<file path="src/rtl/gopf_pkg.sv">
// Shared constants, state encoding and word helper for the GOPF_MUL
// word-serial front/back end.
package gopf_pkg;

    localparam int W    = 16;
    localparam int NW   = 9;
    localparam int M    = W * NW;
    localparam int NOPS = 3;
    localparam int CW   = $clog2(NOPS * NW);
    localparam int RW   = $clog2(NW);

    typedef enum logic [1:0] {
        S_LOAD,
        S_START,
        S_WAIT,
        S_UNLOAD
    } state_t;

    // Word k of a 144-bit vector; w0 is the leftmost slice.
    function automatic logic [0:W-1] word_of(
        input logic [0:M-1]  v,
        input logic [RW-1:0] k
    );
        return v[int'(k)*W +: W];
    endfunction

endpackage

</file>
<file path="src/rtl/gopf_word_sreg.sv">
// 144-bit register with 16-bit indexed word write and full-width load.
// Full load has priority over a word write.
module gopf_word_sreg
    import gopf_pkg::*;
(
    input  logic          clk,
    input  logic          rst_b,
    input  logic          we_i,
    input  logic [RW-1:0] widx_i,
    input  logic [0:W-1]  wdata_i,
    input  logic          ld_i,
    input  logic [0:M-1]  ldata_i,
    output logic [0:M-1]  q_o
);

    logic [0:M-1] q_q;
    logic [0:M-1] q_d;

    // Next value: whole-vector load, else single word write, else hold.
    always_comb begin
        q_d = q_q;
        if (ld_i) begin
            q_d = ldata_i;
        end else if (we_i) begin
            q_d[int'(widx_i)*W +: W] = wdata_i;
        end
    end

    // Storage.
    always_ff @(posedge clk or negedge rst_b) begin
        if (!rst_b) begin
            q_q <= '0;
        end else begin
            q_q <= q_d;
        end
    end

    assign q_o = q_q;

endmodule

</file>
<file path="src/rtl/gopf_mul_io.sv">
// Word-serial load / start / capture / unload wrapper around GOPF_MUL.
// Optional WAIT timeout abort is built in with GOPF_IO_TIMEOUT_EN.
module gopf_mul_io
    import gopf_pkg::*;
#(
    parameter int TIMEOUT = 1024
) (
    input  logic         clk,
    input  logic         rst_b,
    input  logic         in_valid,
    output logic         in_ready,
    input  logic [0:W-1] in_data,
    output logic         out_valid,
    input  logic         out_ready,
    output logic [0:W-1] out_data,
    output logic         out_last,
    output logic         busy,
    output logic         err,
    output logic         core_start,
    output logic [0:M-1] core_multiplicand,
    output logic [0:M-1] core_multiplier,
    output logic [0:M-1] core_mod,
    input  logic [0:M-1] core_mul_out,
    input  logic         core_mul_done
);

    state_t        state_q, state_d;
    logic [CW-1:0] wcnt_q, wcnt_d;
    logic [RW-1:0] rcnt_q, rcnt_d;
    logic          acc;
    logic          we_a, we_b, we_m;
    logic [RW-1:0] widx;
    logic          res_ld;
    logic [0:M-1]  res_in;
    logic [0:M-1]  res_w;
    logic          to_hit;

    assign in_ready   = (state_q == S_LOAD);
    assign out_valid  = (state_q == S_UNLOAD);
    assign core_start = (state_q == S_START);
    assign busy       = !((state_q == S_LOAD) && (wcnt_q == '0));
    assign out_last   = out_valid && (rcnt_q == RW'(NW - 1));
    assign out_data   = out_valid ? word_of(res_w, rcnt_q) : '0;
    assign acc        = in_valid && in_ready;
    assign res_in     = core_mul_done ? core_mul_out : '0;

    // Route an accepted word to its operand and word slot.
    always_comb begin
        we_a = 1'b0;
        we_b = 1'b0;
        we_m = 1'b0;
        widx = '0;
        unique case (1'b1)
            (wcnt_q < CW'(NW)): begin
                we_a = acc;
                widx = RW'(wcnt_q);
            end
            (wcnt_q >= CW'(NW)) && (wcnt_q < CW'(2 * NW)): begin
                we_b = acc;
                widx = RW'(wcnt_q - CW'(NW));
            end
            (wcnt_q >= CW'(2 * NW)): begin
                we_m = acc;
                widx = RW'(wcnt_q - CW'(2 * NW));
            end
        endcase
    end

    // Control FSM next state and counters.
    always_comb begin
        state_d = state_q;
        wcnt_d  = wcnt_q;
        rcnt_d  = rcnt_q;
        res_ld  = 1'b0;
        unique case (state_q)
            S_LOAD: begin
                if (acc) begin
                    if (wcnt_q == CW'(NOPS * NW - 1)) begin
                        wcnt_d  = '0;
                        state_d = S_START;
                    end else begin
                        wcnt_d = wcnt_q + 1'b1;
                    end
                end
            end
            S_START: begin
                state_d = S_WAIT;
            end
            S_WAIT: begin
                if (core_mul_done || to_hit) begin
                    res_ld  = 1'b1;
                    rcnt_d  = '0;
                    state_d = S_UNLOAD;
                end
            end
            S_UNLOAD: begin
                if (out_ready) begin
                    if (rcnt_q == RW'(NW - 1)) begin
                        rcnt_d  = '0;
                        state_d = S_LOAD;
                    end else begin
                        rcnt_d = rcnt_q + 1'b1;
                    end
                end
            end
            default: begin
                state_d = S_LOAD;
            end
        endcase
    end

    // State and counter registers.
    always_ff @(posedge clk or negedge rst_b) begin
        if (!rst_b) begin
            state_q <= S_LOAD;
            wcnt_q  <= '0;
            rcnt_q  <= '0;
        end else begin
            state_q <= state_d;
            wcnt_q  <= wcnt_d;
            rcnt_q  <= rcnt_d;
        end
    end

`ifdef GOPF_IO_TIMEOUT_EN
    localparam int TW = $clog2(TIMEOUT);

    logic [TW-1:0] tcnt_q;
    logic          err_q;

    assign to_hit = (state_q == S_WAIT) && !core_mul_done &&
                    (tcnt_q == TW'(TIMEOUT - 1));
    assign err    = err_q;

    // WAIT cycle counter, restarted by each START.
    always_ff @(posedge clk or negedge rst_b) begin
        if (!rst_b) begin
            tcnt_q <= '0;
        end else if (state_q == S_START) begin
            tcnt_q <= '0;
        end else if (state_q == S_WAIT) begin
            tcnt_q <= tcnt_q + 1'b1;
        end
    end

    // Abort flag, held until the next accepted input word.
    always_ff @(posedge clk or negedge rst_b) begin
        if (!rst_b) begin
            err_q <= 1'b0;
        end else if (acc) begin
            err_q <= 1'b0;
        end else if (to_hit) begin
            err_q <= 1'b1;
        end
    end
`else
    assign to_hit = 1'b0;
    assign err    = 1'b0;

    // TIMEOUT is only consumed by the abort counter.
    if (TIMEOUT < 2) begin : g_to_unused
    end
`endif

    gopf_word_sreg u_mcand (
        .clk     (clk),
        .rst_b   (rst_b),
        .we_i    (we_a),
        .widx_i  (widx),
        .wdata_i (in_data),
        .ld_i    (1'b0),
        .ldata_i ({M{1'b0}}),
        .q_o     (core_multiplicand)
    );

    gopf_word_sreg u_mplier (
        .clk     (clk),
        .rst_b   (rst_b),
        .we_i    (we_b),
        .widx_i  (widx),
        .wdata_i (in_data),
        .ld_i    (1'b0),
        .ldata_i ({M{1'b0}}),
        .q_o     (core_multiplier)
    );

    gopf_word_sreg u_mod (
        .clk     (clk),
        .rst_b   (rst_b),
        .we_i    (we_m),
        .widx_i  (widx),
        .wdata_i (in_data),
        .ld_i    (1'b0),
        .ldata_i ({M{1'b0}}),
        .q_o     (core_mod)
    );

    gopf_word_sreg u_result (
        .clk     (clk),
        .rst_b   (rst_b),
        .we_i    (1'b0),
        .widx_i  ({RW{1'b0}}),
        .wdata_i ({W{1'b0}}),
        .ld_i    (res_ld),
        .ldata_i (res_in),
        .q_o     (res_w)
    );

endmodule

</file>
<file path="config.mk">
export PLATFORM = ihp-sg13g2
export DESIGN_NAME = gopf_mul_io
export DESIGN_NICKNAME = d
export VERILOG_FILES = /design/src/rtl/gopf_pkg.sv /design/src/rtl/gopf_word_sreg.sv /design/src/rtl/gopf_mul_io.sv
export SDC_FILE = /design/constraint.sdc
export NUM_CORES = 1
export LEC_CHECK = 0
export BUFFER_PORTS_ARGS = -buffer_cell sg13g2_buf_4
export CORE_UTILIZATION = 35
export CTS_BUF_LIST = sg13g2_buf_8
export DETAILED_ROUTE_END_ITERATION = 12
export GPL_ROUTABILITY_DRIVEN = 1
export PLACE_DENSITY_LB_ADDON = 0.2
export SYNTH_ARGS = -nofsm -noshare
export SYNTH_HDL_FRONTEND = slang
export SYNTH_SLANG_ARGS = --single-unit
</file>
<file path="constraint.sdc">
create_clock -name clk -period 1.8 [get_ports clk]
set_input_delay 0.18 -clock clk [delete_from_list [all_inputs] [get_ports clk]]
set_output_delay 0.18 -clock clk [all_outputs]
set_load 0.01 [all_outputs]
</file>
Yosys cells after proc, flatten, opt, wreduce, memory -nomap -nowiden
Index checks and enable logic that the tools add are counted.

Input port bits: 165. Output and inout port bits: 454. Register bits after elaboration: 587. Logic and storage cells: 64.

$add $sub $neg: 5. Muxes and demuxes: 22. Reduce and logical (&&, ||, !) cells: 11. Equality and inequality tests: 10. Magnitude comparators: 4. Bitwise operators: 2. Shift-type cells: 3.

Operator list (number): 144-bit bitwise mux (3); 145-bit by 33-bit variable shift with 144-bit output, first input constant (1); 144-bit by 32-bit variable part select with 145-bit output (1); 145-bit by 33-bit variable part select with 144-bit output (1); 144-bit 2-to-1 mux (1); 8-bit inverter with 32-bit output (2); 32-bit negation with 33-bit output (1); 16-bit 2-to-1 mux (1); 4-bit 2-to-1 mux (3); 4-bit case mux with 3 select lines (1); 2-bit 2-to-1 mux (5); 2-bit by 1-bit inequality test with 1-bit output, second input constant (4); 2-bit case mux with 4 select lines (1); 4-bit case mux with 2 select lines (1); 5-bit by 1-bit adder with 5-bit output, second input constant (1); 5-bit equality test, second input constant (1); 5-bit by 4-bit >= comparator with 1-bit output, second input constant (1); 5-bit >= comparator, second input constant (1); 5-bit zero test (1); 5-bit by 4-bit less-than comparator with 1-bit output, second input constant (1); 5-bit less-than comparator, second input constant (1); 1-bit 2-to-1 mux (5); 5-bit 2-to-1 mux (1); 5-bit AND reduction (1); other kinds (13) (17).

Longest topological paths before layout
Gate-level depths: netlist of the first run.

Word-level depth: 7. Gate-level depth with buffers: 10. Depth with buffers taken out: 5.

Cells and area by module
Synthesis of the first run repeated with hierarchy kept, for this count alone.

Cell total of the unflattened synthesis: 3451. Area, all modules: 57217.4 um2.

By module, submodules not included: gopf_word_sreg (cells each 751, area each 12980.8 um2, times used 4, sequential area each 7054.4 um2); gopf_mul_io (cells each 447, area each 5294.1 um2, times used 1, sequential area each 538.9 um2).

Worst setup path before layout of the first run
OpenSTA, ideal clock, no wires.

Kind: flip-flop to flip-flop. Start: register state_q[1]. End: register u_mod.q_q, in the netlist u_mod.q_o[48]. Path buffers: 5. Arrival: 1.155 ns. Clock period less this slack: 1.277 ns. Data required time: 1.678 ns. Slack: 0.523 ns. Setup time: 0.122 ns. Cell stages (with the launch flop): 11. Cell sequence: dfrbpq_1 > buf_8 > or2_1 > buf_4 > inv_8 > nand4_1 > buf_2 > nor3_1 > buf_8 > buf_16 > mux2_1.

Longest elaborated chain between the ends: 3.

RTL lines: from (decl) (line gopf_mul_io.sv:27) `state_t state_q, state_d;`; from (signal assigned) (line gopf_mul_io.sv:119) `state_q <= state_d;`; 2-bit zero test (line gopf_mul_io.sv:38) `assign in_ready = (state_q == S_LOAD);`; net in_ready (line gopf_mul_io.sv:11) `output logic in_ready,`; 1-bit logical AND (line gopf_mul_io.sv:44) `assign acc = in_valid && in_ready;`; 1-bit 2-to-1 mux (line gopf_mul_io.sv:53) `unique case (1'b1)`; to (signal assigned) (line gopf_word_sreg.sv:34) `q_q <= q_d;`; to (decl) (line gopf_word_sreg.sv:16) `logic [0:M-1] q_q;`.

The timed path passes the listed nets, and every way through them passes these cells. A chain may end at the register's enable or synchronous reset.

Worst setup path in the final report of the first run
Start: register rcnt_q[2]. End: output out_data[7] in the netlist's numbering.

Longest elaborated chain between the ends: 3.

RTL lines: from (decl) (line gopf_mul_io.sv:29) `logic [RW-1:0] rcnt_q, rcnt_d;`; from (signal assigned) (line gopf_mul_io.sv:121) `rcnt_q <= rcnt_d;`; 8-bit inverter with 32-bit output (not written as such) (line gopf_pkg.sv:24) `return v[int'(k)*W +: W];`; 144-bit by 32-bit variable part select with 145-bit output (line gopf_pkg.sv:24); 16-bit 2-to-1 mux (line gopf_mul_io.sv:43) `assign out_data = out_valid ? word_of(res_w, rcnt_q) : '0;`; to (decl) (line gopf_mul_io.sv:15) `output logic [0:W-1] out_data,`.

No other way between the ends.

==> flow_metrics.env, run 1 <==
export IMPL_outcome="finished with violations"
export IMPL_violations="max-fanout violations"
export IMPL_syn_area_per_cell_sq_um=26.79
export IMPL_core_sq_um=125000
export IMPL_setup_viol=0
export IMPL_period_share_pct=93.10
export IMPL_tns_ns=0
export IMPL_yosysWarnings=1
export IMPL_numCtsBuffers=91
export IMPL_cpPeakStageDelay_ns=0.22
export IMPL_path_clk_slew_ns=0.04
export IMPL_placed_cells=2423
export IMPL_powerDensity_nw_per_um2=570.6
export IMPL_num_antenna_cells=0
export IMPL_cp_top_family="buffers and inverters"
export IMPL_maxSlewViolCount=0
export IMPL_yosysSeqAreaShare_pct=64.81
export IMPL_grt_usage_pct=10.08
export IMPL_r2r_worst_path_cells=7
export IMPL_routed_wl_mm=120.7
export IMPL_synth_common_cells="dfrbpq_1, mux2_1, buf_1"
export IMPL_tightest_slew_ns=0.3385
export IMPL_crit_top_cell="buf_2"
export IMPL_ys_seq_elements=587
export IMPL_hpwl_mm=96.44
export IMPL_peakVddDrop_v=0.008901
export IMPL_die_area_sq_um=152900
export IMPL_rsz0062_at_grt="true"
export IMPL_whs_path_depth=4
export IMPL_synthFlopType="dfrbpq_1"
export IMPL_min_path_type="primary input to flip-flop"
export IMPL_synth_top_area_cell="dfrbpq_1"
export IMPL_syn_to_final_growth_pct=33.48
export IMPL_rows=93
export IMPL_power_leakage_uw=4.659
export IMPL_ios=619
export IMPL_antenna_found_initial=0
export IMPL_period_needed_ns=1.676
export IMPL_timing_hold_ws_ns=0.07082
export IMPL_cts_tree="built"
export IMPL_dr_pass1_iters=5
export IMPL_drtAntennaViolNets=0
export IMPL_io_buffers=617
export IMPL_start_kind="flip-flop"
export IMPL_crit_chain="buf_8, buf_2, buf_2, a21oi_1, a22oi_1, o21ai_1, buf_4"
export IMPL_via_per_inst=6.114
export IMPL_crit_path_end_kind="output pin"
export IMPL_dieWidth_um=391.0
export IMPL_final_cells=2704
export IMPL_synth_area_leaders="dfrbpq_1, mux2_1, buf_4"
export IMPL_grt_remaining_overflow=0
export IMPL_nets=2862
export IMPL_cp_data_required_time_ns=1.62
export IMPL_start_util_pct=35.49
export IMPL_yosysTopAreaCellShare_pct=64.81
export IMPL_nWellTaps=0
export IMPL_synth_most_common_cell="dfrbpq_1"
export IMPL_power_uw=33790
export IMPL_cap_viol_max_count=0
export IMPL_drive_above_1_share_pct=30.40
export IMPL_clock_latency_ns=0.39
export IMPL_fillCellCount=6780
export IMPL_die_h_um=391.0
export IMPL_cts_root_buf="buf_8"
export IMPL_critPathSlowestCell="dfrbpq_2"
export IMPL_r2r_end="u_mod.q_o[63]$_DFFE_PN0P_"
export IMPL_grt_pass1_wl_mm=168.0
export IMPL_worstHoldStart="in_valid"
export IMPL_drv_fanout=1
export IMPL_r2r_start="state_q[0]$_DFFE_PN0P_"
export IMPL_wl_per_cell_um=44.63
export IMPL_gp_congestion=0.5729
export IMPL_synth_fp_nets=1821
export IMPL_syn_inst=1656
export IMPL_fin_skew_ns=0.01152
export IMPL_grt_pass1_vias=18115
export IMPL_htreeDepth=4
export IMPL_num_vias=16531
export IMPL_yosysUniqueCellTypes=36
export IMPL_cts_sinks=587
export IMPL_slew_limit_headroom_pct=86.50
export IMPL_syn_cell_area_sq_um=44370
export IMPL_hold_end="wcnt_q[3]$_DFFE_PN0P_"
export IMPL_fmax_ghz=0.5967
export IMPL_crit_fanout=8
export IMPL_clk_path_buf_depth=3
export IMPL_crit_type="flip-flop to output pin"
export IMPL_hold_violations=0
export IMPL_drc=0
export IMPL_grt_max_degree=17
export IMPL_drt_iter0_markers=976
export IMPL_regToRegSetupSlack_ns=0.13
export IMPL_cp_buffers_inverters=4
export IMPL_fin_util_pct=47.36
export IMPL_arrival_ns=1.50
==> worst min-delay path: cells and delay by family <==
kind                   cells  cell delay, ns
AO/OA/AOI/OAI              1            0.04
buffers and inverters      1            0.07
AND/OR/NAND/NOR            2            0.11
==> routing by layer <==
| layer | routed length (um) | global-route usage, % | up-vias | part of all wire, % |
|---|---|---|---|---|
| Metal3 | 55150 | 16.57 | 182 | 46 |
| Metal1 | - | - | 8337 | - |
| Metal5 | 0 | 0 | - | 0 |
| Metal4 | 1864 | 0.1810 | 0 | 1.5 |
| Metal2 | 63660 | 24.23 | 8012 | 53 |
==> cells in the final DEF (no fill, tap or decap), types with 6 or more instances in the layout <==
master	instances
a21oi_1	23
a22oi_1	13
and2_1	14
buf_1	253
buf_2	60
buf_4	628
buf_8	111
dfrbpq_1	584
dlygate4sd3_1	162
inv_1	31
mux2_1	576
mux4_1	10
nand2_1	61
nand2b_1	13
nand3_1	20
nand4_1	11
nor2_1	19
nor2b_1	6
nor3_1	8
o21ai_1	46
or2_1	10
==> area by class of cell <==
type                    count  area (sq um)  share of cell area [%]
inverters                  35         214.1                  0.3615
clock buffers              97          2288                   3.863
flip-flops and latches    587         28760                   48.57
clock inverters             3         19.96                 0.03370
repair buffers           1118         14520                   24.51
tie cells                   1         7.258                 0.01225
multi-input cells         863         13410                   22.65
==> what timing repair did <==
action / 4_1_cts / 5_1_grt
pin swaps: 6 / 12
resized for setup: 20 / 21
setup endpoints to repair: 16 / 20
hold buffers: 157 / 5
setup buffers: 6 / 14
hold endpoints to repair: 171 / 12
==> per-stage QoR <==
step / setup WS, ns / instance area [sq um]
finish: 0.1242 / 59220
global route: -0.03474 / 59220
CTS: 0.001565 / 58950
detailed placement: 0.1397 / 53930
global placement: 0.1699 / 53930
floorplan: 0.5229 / 44370
==> state kept, by name, summed over array words and instances, names as in the netlist <==
name          cells
rcnt_q            4
state_q           2
u_mcand.q_o     144
u_mod.q_o       144
u_mplier.q_o    144
u_result.q_o    144
wcnt_q            5
==> logic make-up (layout without fill, tap and decap cells) <==
group / Yosys count / after routing / share of synthesized area [%]
flip-flops: 587 / 587 / 64.81
AND/OR/NAND/NOR: 185 / 185 / 3.705
other: 1 / 1 / 0.01636
XOR/XNOR: 2 / 2 / 0.06543
buffers and inverters: 205 / 1253 / 5.005
AO/OA/AOI/OAI: 89 / 89 / 1.941
multiplexers: 587 / 587 / 24.45
==> report_power, final <==
group          internal [uW]  total, uW  switching, uW
Sequential             20000      20600            623
Combinational           3270       5830           2560
Clock                   3970       7310           3340
==> worst max path at each step <==
stage	startpoint	slack [ns]	depth (start not counted)	end
6_report	rcnt_q[2]$_DFFE_PN0P_	0.12	7	out_data[7]
5_1_grt	rcnt_q[2]$_DFFE_PN0P_	-0.03	7	out_data[9]
4_1_cts	rcnt_q[0]$_DFFE_PN0P_	0.002	7	out_data[15]
3_5_place_dp	state_q[0]$_DFFE_PN0P_	0.14	5	u_mplier.q_o[80]$_DFFE_PN0P_
3_3_place_gp	state_q[0]$_DFFE_PN0P_	0.17	5	u_mplier.q_o[84]$_DFFE_PN0P_
2_1_floorplan	state_q[1]$_DFFE_PN0P_	0.52	10	u_mod.q_o[48]$_DFFE_PN0P_
No activity file was read; power rests on OpenSTA's default activity.
==> run 2, diff against run 1 <==
--- a/config.mk
+++ b/config.mk
@@ -10,6 +10,7 @@
 export CTS_BUF_LIST = sg13g2_buf_8
 export DETAILED_ROUTE_END_ITERATION = 12
 export GPL_ROUTABILITY_DRIVEN = 1
+export GPL_TIMING_DRIVEN = 0
 export PLACE_DENSITY_LB_ADDON = 0.2
 export SYNTH_ARGS = -nofsm -noshare
 export SYNTH_HDL_FRONTEND = slang
==> run 2 against run 1 <==
  * The run still ends with max-fanout violations unresolved
  * Critical path depth grew 3
  * Cell area grew 2.2%
  * Worst setup slack lost 0.081 ns
  * Wire length grew 5.0%
  * Utilization grew 1.0 points
  * Maximum frequency shrank 4.6%
  * Register-to-register slack lost 0.09 ns
  * First-iteration DRC count shrank 10%
  * Clock skew grew 0.011 ns
==> flow_metrics.env, run 2 (synthesis gave the netlist of run 1 again) <==
export IMPL_min_path_type="primary input to flip-flop"
export IMPL_tightest_slew_ns=0.4067
export IMPL_numCtsBuffers=91
export IMPL_routed_wl_mm=126.7
export IMPL_cap_viol_max_count=0
export IMPL_die_area_sq_um=152900
export IMPL_timing_hold_ws_ns=0.04760
export IMPL_grt_usage_pct=10.58
export IMPL_start_kind="flip-flop"
export IMPL_slew_limit_headroom_pct=83.78
export IMPL_core_sq_um=125000
export IMPL_hpwl_mm=101.1
export IMPL_worstHoldStart="in_data[13]"
export IMPL_fin_ws_ns=0.04349
export IMPL_via_per_inst=6.173
export IMPL_final_common_cell="buf_4"
export IMPL_wl_per_cell_um=46.10
export IMPL_maxSlewViolCount=0
export IMPL_outcome="finished with violations"
export IMPL_gp_congestion=0.5562
export IMPL_arrival_ns=2.03
export IMPL_num_antenna_cells=0
export IMPL_grt_pass1_wl_mm=175.3
export IMPL_num_vias=16969
export IMPL_grt_pass1_vias=18628
export IMPL_dr_pass1_iters=5
export IMPL_drt_iter0_markers=877
export IMPL_io_buffers=599
export IMPL_power_leakage_uw=4.603
export IMPL_crit_fanout=8
export IMPL_nWellTaps=0
export IMPL_die_h_um=391.0
export IMPL_peakVddDrop_v=0.01098
export IMPL_rsz0062_at_grt="true"
export IMPL_dpl_worst_slack_ns=-0.2896
export IMPL_cts_root_buf="buf_8"
export IMPL_fin_skew_ns=0.02291
export IMPL_crit_type="flip-flop to flip-flop"
export IMPL_grt_remaining_overflow=0
export IMPL_fin_util_pct=48.40
export IMPL_cp_data_required_time_ns=2.07
export IMPL_tns_ns=0
export IMPL_syn_to_final_growth_pct=36.39
export IMPL_path_clk_slew_ns=0.04
export IMPL_drive_above_1_share_pct=30.85
export IMPL_cts_tree="built"
export IMPL_cts_sinks=587
export IMPL_r2r_start="wcnt_q[4]$_DFFE_PN0P_"
export IMPL_clock_latency_ns=0.39
export IMPL_start_util_pct=35.49
export IMPL_htreeDepth=4
export IMPL_drc=0
export IMPL_drv_fanout=1
export IMPL_fmax_ghz=0.5693
export IMPL_antenna_found_initial=0
export IMPL_final_cell_mix="buf_4, dfrbpq_1, mux2_1"
export IMPL_hold_violations=0
export IMPL_rows=93
export IMPL_period_share_pct=97.58
export IMPL_period_needed_ns=1.757
export IMPL_powerDensity_nw_per_um2=572.3
export IMPL_grt_max_degree=17
export IMPL_ios=619
export IMPL_dieWidth_um=391.0
export IMPL_nets=2906
export IMPL_drtAntennaViolNets=0
export IMPL_setup_viol=0
export IMPL_placed_cells=2478
export IMPL_violations="max-fanout violations"
export IMPL_worstSetupStartpoint="wcnt_q[4]$_DFFE_PN0P_"
export IMPL_crit_path_end_kind="flip-flop"
export IMPL_final_cells=2749
export IMPL_clk_path_buf_depth=3
==> run 2: changes by cell type in the layout (fill, tap and decap cells not counted), moves of 2 or more <==
cell,delta
nor2b_2,+2
buf_2,-22
inv_2,-2
nand2_2,+3
buf_8,+11
nand2_1,-3
inv_1,+3
nor2b_1,-2
buf_4,+16
buf_16,+19
buf_1,+23
dlygate4sd3_1,-3
==> run 2: worst max-delay path, cell delays in order (launching register included) <==
cell and delay, ns:
dfrbpq_1 0.18, buf_4 0.09, buf_2 0.08, buf_1 0.17, nand4_1 0.15, buf_2 0.13
nor2_1 0.10, buf_4 0.19, buf_8 0.10, buf_1 0.22, mux2_1 0.22
==> run 2: path summary, 6_finish.rpt <==
path | end | slack [ns] | cells after the start
max | u_mod.q_o[67]$_DFFE_PN0P_ | 0.04 | 10
min | u_mod.q_o[109]$_DFFE_PN0P_ | 0.05 | 2
max reg2reg | u_mod.q_o[67]$_DFFE_PN0P_ | 0.04 | 10
min reg2reg | u_result.q_o[44]$_DFFE_PN0P_ | 0.30 | 2
max in group asynchronous | u_mcand.q_o[85]$_DFFE_PN0P_ | 0.29 | 7
min in group asynchronous | u_mplier.q_o[31]$_DFFE_PN0P_ | 0.56 | 3
==> run 2: what timing repair did <==
item / 4_1_cts / 5_1_grt
setup endpoints to repair: 49 / 55
hold buffers: 158 / 1
setup buffers: 7 / 12
hold endpoints to repair: 158 / 1
pin swaps: 13 / 17
gates resized for setup: 82 / 37
==> run 2: layout make-up <==
| class | count | area [sq um] |
|---|---|---|
| fillers | 6711 | 64520 |
| plain buffers | 162 | 2297 |
| multi-input cells | 863 | 13430 |
| clock buffers | 97 | 2288 |
| tie cells | 1 | 7.258 |
| flip-flops and latches | 587 | 28760 |
| inverters | 35 | 212.3 |
| repair buffers | 1000 | 13490 |
| clock inverters | 4 | 23.59 |
==> run 2: power by group <==
part	switching [uW]	internal (uW)
clock	3380	3970
combinational	2880	3790
sequential	588	20000
total	6840	27800
==> run 2: layer usage <==
layer | track usage, % | vias up | wire length (um)
Metal5 | 0 | - | 0
Metal4 | 0.08774 | 0 | 1893
Metal3 | 17.53 | 188 | 58290
Metal2 | 25.40 | 8353 | 66560
Metal1 | - | 8428 | -
==> run 2: stage by stage <==
stage	total power, uW	instance area, sq um
finish	34630	60520
global route	35730	60520
CTS	34390	60150
detailed placement	26340	54680
global placement	26230	53060
floorplan	23770	44370
==> run 3, diff against run 2 <==
--- a/config.mk
+++ b/config.mk
@@ -11,6 +11,7 @@
 export DETAILED_ROUTE_END_ITERATION = 12
 export GPL_ROUTABILITY_DRIVEN = 1
 export GPL_TIMING_DRIVEN = 0
+export MAX_ROUTING_LAYER = Metal4
 export PLACE_DENSITY_LB_ADDON = 0.2
 export SYNTH_ARGS = -nofsm -noshare
 export SYNTH_HDL_FRONTEND = slang
==> run 3 against run 2 <==
  * Wire length grew 0.19%
  * Critical path type is now flip-flop to output pin
  * Register-to-register slack gained 0.06 ns
  * Clock power is essentially flat
  * Die area is the same
  * Hold slack gained 0.0040 ns
  * The run still ends with max-fanout violations unresolved
  * Utilization grew 0.065 points
  * Sequential cell count is the same
==> flow_metrics.env, run 3 (synthesis gave the netlist of run 1 again) <==
export IMPL_grt_max_degree=17
export IMPL_regArea_sq_um=28760
export IMPL_critPathSlowestCell="mux4_1"
export IMPL_cpPeakStageDelay_ns=0.24
export IMPL_r2r_end="u_mplier.q_o[114]$_DFFE_PN0P_"
export IMPL_rows=93
export IMPL_cts_tree="built"
export IMPL_period_needed_ns=1.771
export IMPL_cp_buffers_inverters=4
export IMPL_ios=619
export IMPL_tns_ns=0
export IMPL_dpl_worst_slack_ns=-0.2896
export IMPL_regToRegSetupSlack_ns=0.10
export IMPL_r2r_start="wcnt_q[4]$_DFFE_PN0P_"
export IMPL_cap_viol_max_count=0
export IMPL_num_vias=17083
export IMPL_crit_path_end_kind="output pin"
export IMPL_drive_above_1_share_pct=31.03
export IMPL_powerDensity_nw_per_um2=573.2
export IMPL_nWellTaps=0
export IMPL_slew_limit_headroom_pct=84.27
export IMPL_antenna_found_initial=0
export IMPL_numCtsBuffers=91
export IMPL_gp_congestion=0.6969
export IMPL_fin_skew_ns=0.02208
export IMPL_start_util_pct=35.49
export IMPL_drv_fanout=1
export IMPL_syn_to_final_growth_pct=36.58
export IMPL_cp_data_required_time_ns=1.62
export IMPL_drt_iter0_markers=872
export IMPL_tightest_slew_ns=0.3944
export IMPL_min_path_type="primary input to flip-flop"
export IMPL_placed_cells=2478
export IMPL_final_cell_mix="buf_4, dfrbpq_1, mux2_1"
export IMPL_power_uw=34730
export IMPL_die_h_um=391.0
export IMPL_die_area_sq_um=152900
export IMPL_crit_chain="buf_8, buf_16, buf_1, and2_1, a21oi_1, mux4_1, o21ai_1, buf_4"
export IMPL_multi_input_area_sq_um=13440
export IMPL_power_leakage_uw=4.599
export IMPL_maxSlewViolCount=0
export IMPL_drc=0
export IMPL_setup_viol=0
export IMPL_final_cells=2752
export IMPL_peakVddDrop_v=0.01115
export IMPL_io_buffers=599
export IMPL_grt_pass1_vias=18743
export IMPL_num_antenna_cells=0
export IMPL_period_share_pct=98.37
export IMPL_crit_fanout=6
export IMPL_dieWidth_um=391.0
export IMPL_hpwl_mm=101.1
export IMPL_nets=2909
export IMPL_fmax_ghz=0.5648
export IMPL_wl_per_cell_um=46.14
export IMPL_via_per_inst=6.207
export IMPL_cp_top_family="buffers and inverters"
export IMPL_cts_sinks=587
export IMPL_crit_type="flip-flop to output pin"
export IMPL_whs_path_depth=2
export IMPL_routed_wl_mm=127.0
export IMPL_place_area_sq_um=54680
export IMPL_start_kind="flip-flop"
export IMPL_final_common_cell="buf_4"
export IMPL_r2r_worst_path_cells=10
export IMPL_dr_pass1_iters=4
export IMPL_grt_pass1_wl_mm=175.7
export IMPL_grt_usage_pct=14.60
export IMPL_clk_path_buf_depth=3
export IMPL_htreeDepth=4
export IMPL_core_sq_um=125000
export IMPL_fillCellCount=6711
export IMPL_worstHoldStart="in_data[13]"
export IMPL_hold_end="u_mod.q_o[109]$_DFFE_PN0P_"
export IMPL_path_clk_slew_ns=0.03
export IMPL_fin_ws_ns=0.02943
export IMPL_clock_latency_ns=0.39
export IMPL_fin_area_sq_um=60600
export IMPL_grt_remaining_overflow=0
export IMPL_cts_root_buf="buf_8"
export IMPL_outcome="finished with violations"
export IMPL_rsz0062_at_grt="true"
export IMPL_hold_violations=0
export IMPL_violations="max-fanout violations"
export IMPL_drtAntennaViolNets=0
export IMPL_arrival_ns=1.59
run 3: repair_timing:
| item | CTS | global route |
|---|---|---|
| setup buffers | 7 | 17 |
| resized for setup | 82 | 44 |
| hold buffers | 158 | 1 |
| endpoints found under the hold margin | 158 | 1 |
| pin swaps | 13 | 20 |
| endpoints found under the setup margin | 49 | 114 |
run 3: metrics by stage:
step	hold WS, ns	util (%)
after floorplan	0.2756	-
after global placement	0.2926	42.44
after detailed placement	0.2949	43.73
after CTS	0.002319	48.11
after global routing	0.007687	48.47
final	0.05159	48.47
run 3: final cells by class:
cell class | instances | area share [%]
buffer | 160 | 3.731
clock buffer | 97 | 3.776
clock inverter | 4 | 0.03892
inverter | 35 | 0.3503
multi-input combinational | 863 | 22.18
sequential | 587 | 47.47
tie | 1 | 0.01198
timing repair buffer | 1005 | 22.45
run 3: worst max path at each step:
stage                      startpoint                            to  depth (start not counted)
4_1_cts         rcnt_q[1]$_DFFE_PN0P_                   out_data[7]                          9
3_5_place_dp    rcnt_q[1]$_DFFE_PN0P_                   out_data[7]                          9
5_1_grt         rcnt_q[0]$_DFFE_PN0P_                   out_data[7]                          9
2_1_floorplan  state_q[1]$_DFFE_PN0P_     u_mod.q_o[48]$_DFFE_PN0P_                         10
3_3_place_gp                    rst_b  u_mcand.q_o[102]$_DFFE_PN0P_                          1
6_report        rcnt_q[0]$_DFFE_PN0P_                   out_data[3]                          8
run 3: power breakdown:
part / internal (uW) / switching (uW) / total, uW
clock: 3970 / 3400 / 7370
sequential: 20000 / 585 / 20600
combinational: 3850 / 2910 / 6750
total: 27800 / 6890 / 34700
run 3: per-layer routing:
| metal | part of all wire [%] | vias to the layer above | track usage, % | wire [um] |
|---|---|---|---|---|
| Metal5 | 0 | - | - | 0 |
| Metal4 | 1.4 | 0 | 0.08774 | 1827 |
| Metal3 | 46 | 234 | 17.47 | 58330 |
| Metal2 | 53 | 8428 | 25.50 | 66830 |
| Metal1 | - | 8421 | - | - |
